$ cat config.mk
export PLATFORM = asap7
export DESIGN_NAME = fetch_unit
export DESIGN_NICKNAME = d
export VERILOG_FILES = /design/src/rtl/fetch_unit.sv
export SDC_FILE = /design/constraint.sdc
export NUM_CORES = 1
export LEC_CHECK = 0
export ABC_AREA = 1
export BUFFER_PORTS_ARGS = -buffer_cell BUFx4_ASAP7_75t_R
export CORE_UTILIZATION = 40
export CORNER = TC
export CTS_CLUSTER_SIZE = 30
export DETAILED_ROUTE_END_ITERATION = 12
export SLEW_MARGIN = 40
export SYNTH_ARGS = -nofsm -noshare
export SYNTH_HDL_FRONTEND = slang
export SYNTH_SLANG_ARGS = --single-unit
$ cat constraint.sdc
# times in ps, capacitances in fF
create_clock -name clk_i -period 370 [get_ports clk_i]
set_input_delay 18.5 -clock clk_i [delete_from_list [all_inputs] [get_ports clk_i]]
set_output_delay 18.5 -clock clk_i [all_outputs]
set_load 2 [all_outputs]
$ cat src/rtl/fetch_unit.sv
// fetch_unit: instruction-fetch stage. Owns the PC, keeps one imem request in
// flight, and feeds the IF/ID register (instruction, address, valid, flush).
module fetch_unit #(
    parameter logic [31:0] RESET_PC = 32'h0000_0000,
    parameter logic [31:0] PC_STEP  = 32'd4
) (
    input  logic        clk_i,
    input  logic        rst_i,
    input  logic        stall_i,
    input  logic        branch_taken_i,
    input  logic [31:0] branch_target_i,
    output logic        imem_req_o,
    output logic [31:0] imem_addr_o,
    input  logic        imem_rvalid_i,
    input  logic [31:0] imem_rdata_i,
    output logic [31:0] instr_addr_o,
    output logic [31:0] instr_o,
    output logic        instr_valid_o,
    output logic        flush_o
);

    typedef enum logic [1:0] {
        ISSUE,
        WAIT,
        HOLD
    } state_e;

    state_e      state;
    logic [31:0] pc_q;
    logic [31:0] buf_q;
    logic        kill_q;

    logic        rsp_live;
    logic        valid;

    // A response is only usable when it belongs to the current path.
    assign rsp_live = (state == WAIT) && imem_rvalid_i && !kill_q;

    assign valid = rst_i && !branch_taken_i
                   && (rsp_live || (state == HOLD));

    always_ff @(posedge clk_i or negedge rst_i) begin
        if (!rst_i) begin
            state  <= ISSUE;
            pc_q   <= RESET_PC;
            kill_q <= 1'b0;
            buf_q  <= '0;
        end else begin
            unique case (state)
                ISSUE: begin
                    state <= WAIT;
                    // The old-PC request is already out; mark it wrong-path.
                    if (branch_taken_i) begin
                        pc_q   <= branch_target_i;
                        kill_q <= 1'b1;
                    end
                end
                WAIT: begin
                    if (imem_rvalid_i) begin
                        kill_q <= 1'b0;
                        state  <= ISSUE;
                        if (branch_taken_i) begin
                            pc_q <= branch_target_i;
                        end else if (!kill_q) begin
                            if (stall_i) begin
                                buf_q <= imem_rdata_i;
                                state <= HOLD;
                            end else begin
                                pc_q <= pc_q + PC_STEP;
                            end
                        end
                    end else if (branch_taken_i) begin
                        pc_q   <= branch_target_i;
                        kill_q <= 1'b1;
                    end
                end
                HOLD: begin
                    if (branch_taken_i) begin
                        pc_q  <= branch_target_i;
                        state <= ISSUE;
                    end else if (!stall_i) begin
                        pc_q  <= pc_q + PC_STEP;
                        state <= ISSUE;
                    end
                end
                default: state <= ISSUE;
            endcase
        end
    end

    always_comb begin
        imem_req_o    = rst_i && (state == ISSUE);
        imem_addr_o   = pc_q;
        instr_valid_o = valid;
        instr_addr_o  = '0;
        instr_o       = '0;
        if (valid) begin
            instr_addr_o = pc_q;
            instr_o      = (state == HOLD) ? buf_q : imem_rdata_i;
        end
        flush_o = !rst_i || branch_taken_i || (!stall_i && !valid);
    end

endmodule

==> qor.txt, run 1 <==
Status: finished, final reports clean
Maxcap violations: 0
Max Fclk: 2790 MHz
Final nets: 1060
Clk network pwr share: 18.5%
DRC: 0
Max VDD drop: 2.08 mV
CTS root buffer: BUFx4
Fin util: 57.2%
Die width: 16.1 um
P_sw: 0.312 mW
Vias in the first global route: 6667
Die H: 16.1 um
GRT Total Usage: 9.59%
Cells after Synth: 661
Yosys warnings: 1
Arrival time of the worst setup path: 339 ps
Dpl ws: 35.9 ps
Clock Pin Slew Worst Setup and Hold Paths: 22 ps
Average cell area after synthesis: 0.120 um2
Grt ovf: 0
Max-slew violations: 0
Pint: 0.514 mW
Largest buffer count on any clock path: 2
Cell variety after synth: 29
IO buf count: 167
Detailed Routing Iterations Pass 1: 2
Setup violators final: 0
Area share of fa/ha/maj cells after synthesis: 0%
Clock Latency Late Sink: 63 ps
CTS tree: done
Initial Util: 41.1%
Relative slew slack: 51.5%
Antenna fix cells: 0
H-tree depth: 3
Dpl hpwl: 1.52 mm
Area growth syn-to-layout: 39.1%
Post-synthesis register bit count: 67
Vias: 6826
Startpoint types: flip-flop
Register area share after synthesis: 32.0%
Share of layout cells above drive strength 1: 43.2%
Worst slew pin tran: 155 ps
Post-Syn Area: 79.5 um2
Leak: 93.9 nW
WL per Instance: 1.85 um
Crit Path Class: reg -> out
PwrDens: 7470 nW/um2
Area of the multi-input gates: 47.7 um2
Ports: 168
Comb power frac: 41.1%
RePlAce Congestion: 0.568
DIE AREA: 259 um2
RSZ-0062 raised after global routing: false
Required @ worst endpoint: 352 ps
XOR/XNOR Fraction of Synth Area: 0.202%
Critical Path End Type: output port
Compound-Gate Fraction of Synth Area: 21.4%
Dpl cell area: 100 um2
DRT iter0 DRCs: 115
Number of core rows: 51
Final instance area: 111 um2
First-pass GRT wire length: 3.26 mm
Hold Crit Class: in -> reg
Fin. Hold Viols: 0
Final ANT Viol Nets: 0
Largest net degree at the start of global routing: 66
Total power: 0.826 mW
Fin crit period: 358 ps
Largest family of logic cells by synthesized area: simple AND/OR/NAND/NOR gates
Fin worst setup slack: 12.2 ps
Number of placed instances, taps included: 968
Largest stage delay, worst path: 78 ps
FF+latch area: 25.4 um2
Slowest cell on crit path: DFFASRHQNx1
Seq pwr share: 40.4%
Simple-Gate Fraction of Synth Area: 38.4%
Non-Filler Instances: 1098
Hold slack: 2.52 ps
Core area: 193 um2
Fillers: 1094
Setup Skew: 4.35 ps
CP Max Fanout: 26
CTS Buf Count: 9
Critical path cell sequence: BUFx3, NOR2x1, INVx2, NAND2x2, NOR2x2, BUFx10, AND2x2, BUFx4
Final wirelength: 2.03 mm
Clock Sink Count: 67
Final period util: 96.7%
Via density: 6.22
Switching part of the total: 37.8%
Setup TNS: 0 ps
registers in the layout (all words and copies together) (netlist names):
register	count
state	2
buf_q	32
kill_q	1
imem_addr_o	32
routing by layer:
metal	track usage, %	up-vias	wire, um
M7	0	-	0
M6	0	0	0
M5	3.61	0	102
M4	2.48	91	152
M3	18.8	358	959
M2	22.0	3672	820
M1	-	2705	-
repair_timing:
item | in CTS | in global routing
cloned | 0 | 1
gates resized for setup | 3 | 8
hold endpoints to repair | 87 | 1
setup buffers | 2 | 2
pin swaps | 1 | 0
hold buffers | 108 | 1
endpoints found under the setup margin | 66 | 50
layout by cell type (no fill, tap or decap), drive strengths merged:
cell,n
NAND3,12
AOI22,7
NOR2,124
AOI211,2
NAND2,65
TIEHI,67
AND3,23
OAI21,33
AND2,91
AND4,2
OR3,4
AOI21,26
DFFASRHQN,67
BUF,310
OR4,2
OA21,15
XOR2,1
AOI221,1
NOR3,5
AO21,80
INV,59
power groups by stage:
stage | Sequential (mW) | Clock, mW | Combinational [mW]
after detailed placement | 0.339 | 0 | 0.317
after CTS | 0.333 | 0.157 | 0.339
after global routing | 0.338 | 0.163 | 0.357
after global placement | 0.338 | 0 | 0.314
after floorplan | 0.322 | 0 | 0.246
final | 0.333 | 0.153 | 0.340
cells in the mapped netlist (all sizes together):
| master | number | share of area, % |
|---|---|---|
| AOI211 | 2 | 0.44 |
| AO21 | 80 | 8.8 |
| OR4 | 2 | 0.26 |
| XOR2 | 1 | 0.20 |
| AOI221 | 1 | 0.26 |
| BUF | 44 | 4.9 |
| TIEHI | 1 | 0.055 |
| NOR2 | 124 | 14 |
| DFFASRHQN | 67 | 32 |
| NAND3 | 12 | 2.4 |
| OR3 | 4 | 0.44 |
| AOI22 | 7 | 1.3 |
| INV | 56 | 3.1 |
| AND3 | 23 | 2.5 |
| OAI21 | 33 | 4.8 |
| AND4 | 2 | 0.26 |
| AOI21 | 26 | 3.8 |
| AND2 | 91 | 10 |
| NAND2 | 65 | 7.4 |
| NOR3 | 5 | 1.0 |
| OA21 | 15 | 1.9 |
cell type report:
cell class	instances	area share (%)
Clock buffer	13	1.31
Clock inverter	3	0.224
Inverter	56	2.27
Multi-Input combinational cell	493	43.2
Sequential cell	67	23.0
Tap cell	102	2.69
Tie cell	67	2.65
Timing Repair Buffer	297	24.7
worst paths after layout:
path | from | end | slack [ps] | cells after the start
worst min-delay path | branch_target_i[2] | imem_addr_o[2] | 3 | 4
worst min register to register | imem_addr_o[12] | imem_addr_o[12] | 65 | 1
max in group asynchronous | rst_i | imem_addr_o[4] | 317 | 3
min in group asynchronous | rst_i | buf_q[30] | 14 | 3
worst max register to register | state[0] | imem_addr_o[23] | 21 | 9
worst max-delay path | state[0] | instr_o[26] | 12 | 8
critical path: cells and delay by family (launching register included):
family	cells	cell delay [ps]
buf+inv	4	106
flops	1	78
simple gates	4	82
logic make-up (layout without fill, tap and decap cells):
logic type,Yosys count,count (layout)
compound gates,164,164
simple gates,328,328
other cells,1,67
flops,67,67
xor+xnor,1,1
buf+inv,100,369
Power figures use the tool's default switching activity.
==> inputs of run 2 (changes only) <==
--- a/config.mk
+++ b/config.mk
@@ -5,12 +5,12 @@
 export SDC_FILE = /design/constraint.sdc
 export NUM_CORES = 1
 export LEC_CHECK = 0
-export ABC_AREA = 1
 export BUFFER_PORTS_ARGS = -buffer_cell BUFx4_ASAP7_75t_R
 export CORE_UTILIZATION = 40
 export CORNER = TC
 export CTS_CLUSTER_SIZE = 30
 export DETAILED_ROUTE_END_ITERATION = 12
+export PLACE_DENSITY = 0.66
 export SLEW_MARGIN = 40
 export SYNTH_ARGS = -nofsm -noshare
 export SYNTH_HDL_FRONTEND = slang
==> run 2 against run 1 <==
Via count decreased by 1.9%. Largest power group is now registers. Synthesized area fell by 13%. Combinational power fell by 24%. Fmax rose by 0.20%.
==> qor.txt, run 2 <==
Status: finished, final reports clean (unchanged)
Required @ worst endpoint: 352 ps (about the same)
Count leader, synth: AO21x1 (was NOR2x1)
Fin util: 58.2% (was 57.2%)
Dpl hpwl: 1.34 mm (was 1.52 mm)
Dpl cell area: 90.4 um2 (was 100 um2)
Final period util: 96.5% (was 96.7%)
GRT busiest layer: M2 (unchanged)
First-pass GRT wire length: 3.02 mm (was 3.26 mm)
Synth top area cells: DFFASRHQNx1, AO21x1, NOR2x1 (was DFFASRHQNx1, NOR2x1, AND2x2)
Max-slew violations: 0 (unchanged)
Most frequent standard cell in the layout excluding fill and tap cells: BUFx4 (unchanged)
Share of layout cells above drive strength 1: 43.1% (was 43.2%)
Worst slew pin tran: 120 ps (was 155 ps)
Vias in the first global route: 6279 (was 6667)
Critical Path End Type: output port (unchanged)
Detailed Routing Iterations Pass 1: 4 (was 2)
Crit Reg-Reg Startpoint: imem_addr_o[7] (was state[0])
Cells after Synth: 555 (was 661)
GRT Total Usage: 10.0% (was 9.59%)
Area growth syn-to-layout: 42.3% (was 39.1%)
Antenna fix cells: 0 (unchanged)
Setup violators final: 0 (unchanged)
Final nets: 928 (was 1060)
Final ANT Viol Nets: 0 (unchanged)
Clock Pin Slew Worst Setup and Hold Paths: 24 ps (was 22 ps)
RePlAce Congestion: 0.601 (was 0.568)
Clock Sink Count: 67 (unchanged)
GR Util M2: 22.4% (was 22.0%)
PwrDens: 7350 nW/um2 (was 7470 nW/um2)
Hold Crit Class: in -> reg (unchanged)
CP Max Fanout: 65 (was 26)
M4 Use GR: 3.36% (was 2.48%)
Setup Skew: 3.97 ps (was 4.35 ps)
Core area: 170 um2 (was 193 um2)
Ys flop type: DFFASRHQNx1 (unchanged)
Max Fclk: 2800 MHz (was 2790 MHz)
Register area share after synthesis: 36.5% (was 32.0%)
CTS root buffer: BUFx4 (unchanged)
Hold_sp: branch_target_i[6] (was branch_target_i[2])
Final instance area: 98.9 um2 (was 111 um2)
Largest net degree at the start of global routing: 66 (unchanged)
Crit Path Class: reg -> out (unchanged)
Setup TNS: 0 ps (unchanged)
Fin. Hold Viols: 0 (unchanged)
DRT iter0 DRCs: 161 (was 115)
Relative slew slack: 62.5% (was 51.5%)
Worst min-delay path endpoint: imem_addr_o[6] (was imem_addr_o[2])
Number of core rows: 48 (was 51)
R2r endpoint: imem_addr_o[30] (was imem_addr_o[23])
Worst r2r path cells: 5 (was 9)
Average cell area after synthesis: 0.125 um2 (was 0.120 um2)
M3 Use GR: 19.8% (was 18.8%)
DRC: 0 (unchanged)
Vias: 6695 (was 6826)
Dpl ws: 36.7 ps (was 35.9 ps)
Initial Util: 40.9% (was 41.1%)
Fin crit period: 357 ps (was 358 ps)
Startpoint types: flip-flop (unchanged)
Post-synthesis register bit count: 67 (unchanged)
Top-area cell type share of the netlist area: 36.5% (was 32.0%)
Grt ovf: 0 (unchanged)
Yosys warnings: 1 (unchanged)
Hold path depth: 4 (unchanged)
Clock Latency Late Sink: 63 ps (about the same)
Total power: 0.727 mW (was 0.826 mW)
Max VDD drop: 2.33 mV (was 2.08 mV)
Fin worst setup slack: 12.9 ps (was 12.2 ps)
Cell variety after synth: 30 (was 29)
Hold slack: 2.72 ps (was 2.52 ps)
Number of placed instances, taps included: 854 (was 968)
FFs w/ async S/R, synth: 100% (unchanged)
Final wirelength: 1.93 mm (was 2.03 mm)
IO buf count: 167 (unchanged)
CTS tree: done (unchanged)
Die width: 15.2 um (was 16.1 um)
RSZ-0062 raised after global routing: false (unchanged)
FF-to-FF setup slack: 31 ps (was 21 ps)
Post-synth top cells: AO21x1, NOR2x1, DFFASRHQNx1 (was NOR2x1, AND2x2, AO21x1)
WL per Instance: 2.01 um (was 1.85 um)
Leak: 83.0 nW (was 93.9 nW)
Ports: 168 (unchanged)
Largest buffer count on any clock path: 2 (unchanged)
Via density: 6.97 (was 6.22)
Non-Filler Instances: 960 (was 1098)
Post-Syn Area: 69.5 um2 (was 79.5 um2)
DIE AREA: 230 um2 (was 259 um2)
Die H: 15.2 um (was 16.1 um)
Maxcap violations: 0 (unchanged)
CTS Buf Count: 9 (unchanged)
Highest-count cells in the layout ignoring fill and taps: BUFx4, BUFx2, AO21x1, NOR2x1 (was BUFx4, NOR2x1, BUFx2, AND2x2, AO21x1)
Largest area contributor in the netlist: DFFASRHQNx1 (unchanged)
H-tree depth: 3 (unchanged)
Arrival time of the worst setup path: 339 ps (about the same)
[run 2: worst max-delay path by stage]
stage	slack, ps	endpoint	cells after the start	startpoint
3_5_place_dp	37	imem_addr_o[30]	5	imem_addr_o[7]
4_1_cts	1	instr_o[29]	6	state[0]
6_report	13	instr_o[30]	7	state[1]
5_1_grt	2	instr_addr_o[22]	6	state[1]
2_1_floorplan	59	imem_addr_o[29]	6	imem_addr_o[12]
3_3_place_gp	44	imem_addr_o[30]	5	imem_addr_o[7]
[run 2: timing repair]
| action | CTS | global route |
|---|---|---|
| hold endpoints to repair | 64 | 1 |
| endpoints found under the setup margin | 0 | 65 |
| hold buffers | 89 | 1 |
| setup buffers | 0 | 0 |
| gates resized for setup | 0 | 5 |
[run 2: cell type report]
cell class                      instances  area, um2
Inverter                               40       1.75
Tie cell                               67       2.93
Fill cell                             915       71.1
Multi-Input combinational cell        405       39.2
Clock buffer                           12       1.50
Clock inverter                          4      0.365
Tap cell                               96       2.80
Sequential cell                        67       25.4
Timing Repair Buffer                  269       24.9
[run 2: logic make-up (layout without fill, tap and decap cells)]
logic type / after synthesis / after routing / share of synthesized area [%]
and+or+nand+nor: 246 / 246 / 31.9
AOI/OAI and AO/OA: 159 / 159 / 24.4
other: 1 / 67 / 0.0629
buffers and inverters: 82 / 325 / 7.03
DFF: 67 / 67 / 36.5
[run 2: where the power goes]
group / total, mW / switching, mW / internal, mW
Combinational: 0.257 / 0.116 / 0.140
Clock: 0.166 / 0.0849 / 0.0809
Sequential: 0.304 / 0.0513 / 0.253
[run 2: per-layer routing]
metal | up-vias | wire (um)
M1 | 2495 | -
M2 | 3621 | 716
M3 | 483 | 925
M4 | 96 | 209
M5 | 0 | 75
M6 | 0 | 0
M7 | - | 0
[run 2: critical path, cell delays in order, from the launching register on]
cell	delay, ps
DFFASRHQNx1	63
INVx1	22
NAND2x1	20
BUFx8	42
NOR2x1	25
AO21x1	26
AND2x2	20
BUFx4	27
==> inputs of run 3 (changes only) <==
--- a/config.mk
+++ b/config.mk
@@ -10,6 +10,7 @@
 export CORNER = TC
 export CTS_CLUSTER_SIZE = 30
 export DETAILED_ROUTE_END_ITERATION = 12
+export MAX_ROUTING_LAYER = M5
 export PLACE_DENSITY = 0.66
 export SLEW_MARGIN = 40
 export SYNTH_ARGS = -nofsm -noshare
==> constraint.sdc (replaced) <==
# times in ps, capacitances in fF
create_clock -name clk_i -period 420 [get_ports clk_i]
set_input_delay 21 -clock clk_i [delete_from_list [all_inputs] [get_ports clk_i]]
set_output_delay 21 -clock clk_i [all_outputs]
set_load 2 [all_outputs]
==> run 3 against run 2 <==
Wire length down 2.8%. Cell count down 0.73%. Critical path type unchanged. Flip-flop and latch count unchanged. Non-clock buffer count down 7. Sequential share of layout area up 0.18 points. Count of clock-buffer cells in the layout unchanged. Clock power down 13%. Worst setup slack worse by 1.5 ps.
==> qor.txt, run 3 (same netlist as run 2, synthesis figures left out) <==
CTS tree: done (unchanged)
Hold slack: 3.45 ps (was 2.72 ps)
Maxcap violations: 0 (unchanged)
First-pass GRT wire length: 2.92 mm (was 3.02 mm)
Worst Path Buf+Inv: 3 (unchanged)
Required @ worst endpoint: 399 ps (was 352 ps)
Fillers: 919 (was 915)
Clk network pwr share: 22.8% (about the same)
Setup Skew: 4.43 ps (was 3.97 ps)
Antenna fix cells: 0 (unchanged)
Leak: 81.9 nW (was 83.0 nW)
Largest stage delay, worst path: 87 ps (was 63 ps)
Max VDD drop: 1.82 mV (was 2.33 mV)
Dpl cell area: 90.0 um2 (was 90.4 um2)
Switching part of the total: 34.6% (was 34.7%)
Initial Util: 40.9% (unchanged)
M4 Routed Length: 197 um (was 209 um)
CTS root buffer: BUFx4 (unchanged)
Vias in the first global route: 6051 (was 6279)
P_sw: 0.220 mW (was 0.252 mW)
Setup violators final: 0 (unchanged)
Die width: 15.2 um (unchanged)
H-tree depth: 3 (unchanged)
Clock Latency Late Sink: 64 ps (was 63 ps)
Largest buffer count on any clock path: 2 (unchanged)
RSZ-0062 raised after global routing: false (unchanged)
Status: finished, final reports clean (unchanged)
DRC: 0 (unchanged)
RePlAce Congestion: 0.656 (was 0.601)
Number of core rows: 48 (unchanged)
Area of the multi-input gates: 39.2 um2 (unchanged)
Setup bufs post-CTS: 0 (unchanged)
Share of layout cells above drive strength 1: 42.6% (was 43.1%)
Critical Path End Type: output port (unchanged)
Seq pwr share: 42.3% (was 41.9%)
Pint: 0.416 mW (was 0.474 mW)
Slowest cell on crit path: DFFASRHQNx1 (unchanged)
DIE AREA: 230 um2 (unchanged)
DRT M2 WL: 710 um (was 716 um)
Via density: 6.86 (was 6.97)
Worst slew pin tran: 142 ps (was 120 ps)
Critical path cell sequence: INVx1, NAND2x1, BUFx6f, NOR2x1, AO21x1, AND2x2, BUFx4 (was INVx1, NAND2x1, BUFx8, NOR2x1, AO21x1, AND2x2, BUFx4)
Setup TNS: 0 ps (unchanged)
Final wirelength: 1.87 mm (was 1.93 mm)
DRT iter0 DRCs: 215 (was 161)
Comb power frac: 34.9% (was 35.3%)
Arrival time of the worst setup path: 388 ps (was 339 ps)
Relative slew slack: 55.7% (was 62.5%)
CTS Buf Count: 9 (unchanged)
Ports: 168 (unchanged)
Routed wl M3: 879 um (was 925 um)
Dpl hpwl: 1.33 mm (was 1.34 mm)
Final instance area: 98.2 um2 (was 98.9 um2)
Max Fclk: 2450 MHz
IO buf count: 167 (unchanged)
Grt ovf: 0 (unchanged)
Family with the most delay on the worst path: buffers and inverters (unchanged)
CP Max Fanout: 64 (was 65)
Hold Crit Class: in -> reg (unchanged)
Clock Sink Count: 67 (unchanged)
Largest net degree at the start of global routing: 65 (was 66)
Fin crit period: 409 ps
WL per Instance: 1.96 um (was 2.01 um)
Fin worst setup slack: 11.4 ps (was 12.9 ps)
Vias: 6540 (was 6695)
Crit Path Class: reg -> out (unchanged)
FF+latch area: 25.4 um2 (unchanged)
Die H: 15.2 um (unchanged)
Most frequent standard cell in the layout excluding fill and tap cells: BUFx4 (unchanged)
Max-slew violations: 0 (unchanged)
Total power: 0.636 mW (was 0.727 mW)
Clock Pin Slew Worst Setup and Hold Paths: 23 ps (was 24 ps)
Highest-count cells in the layout ignoring fill and taps: BUFx4, BUFx2, AO21x1, NOR2x1 (unchanged)
Final nets: 921 (was 928)
Detailed Routing Iterations Pass 1: 4 (unchanged)
Final ANT Viol Nets: 0 (unchanged)
Fin. Hold Viols: 0 (unchanged)
PwrDens: 6480 nW/um2 (was 7350 nW/um2)
Final period util: 97.3%
Dpl ws: 81.4 ps (was 36.7 ps)
GRT Total Usage: 12.6% (was 10.0%)
Area growth syn-to-layout: 41.3% (was 42.3%)
Core area: 170 um2 (unchanged)
Startpoint types: flip-flop (unchanged)
-- run 3: power groups by stage --
| stage | clock network, mW | logic [mW] | registers [mW] |
|---|---|---|---|
| 2_1_floorplan | 0 | 0.146 | 0.268 |
| 3_3_place_gp | 0 | 0.205 | 0.272 |
| 3_5_place_dp | 0 | 0.207 | 0.274 |
| 4_1_cts | 0.147 | 0.218 | 0.269 |
| 5_1_grt | 0.154 | 0.233 | 0.273 |
| 6_report | 0.145 | 0.222 | 0.269 |
-- run 3: through the flow --
stage                     utilization, %  cells
after floorplan                        -    621
after global placement              52.9    850
after detailed placement            52.9    850
after CTS                           56.7    930
after global routing                57.8    953
final                               57.8    953
-- run 3: timing repair --
action,CTS,global route
endpoints found under the hold margin,74,23
hold buffers,64,23
endpoints found under the setup margin,0,17
gates resized for setup,0,1
-- run 3: layout make-up --
cell class                      instances  share of cell area, %
Tap cell                               96                   2.85
Timing Repair Buffer                  262                   24.7
Tie cell                               67                   2.98
Clock inverter                          4                  0.371
Multi-Input combinational cell        405                   39.9
Sequential cell                        67                   25.9
Inverter                               40                   1.78
Clock buffer                           12                   1.53
-- run 3: metal layers --
layer | global-route usage [%] | vias to the layer above | part of all wire (%)
M3 | 18.9 | 486 | 47
M5 | 3.43 | 0 | 4.5
M2 | 21.9 | 3475 | 38
M7 | - | - | 0
M4 | 3.05 | 98 | 11
M6 | - | 0 | 0
M1 | - | 2481 | -
-- run 3: worst min-delay path, stage by stage --
cell and delay [ps]:
BUFx4 22, INVx1 7, AO22x1 22, AOI22x1 11
-- run 3: path summary, 6_finish.rpt --
path / slack [ps] / startpoint / end / depth (start not counted)
hold reg to reg: 67 / imem_addr_o[2] / imem_addr_o[2] / 1
setup / recovery: 11 / state[1] / instr_o[29] / 7
hold / removal: 3 / branch_target_i[2] / imem_addr_o[2] / 4
setup reg to reg: 73 / imem_addr_o[5] / imem_addr_o[30] / 5
max in group asynchronous: 360 / rst_i / buf_q[26] / 3
min in group asynchronous: 6 / rst_i / imem_addr_o[11] / 3
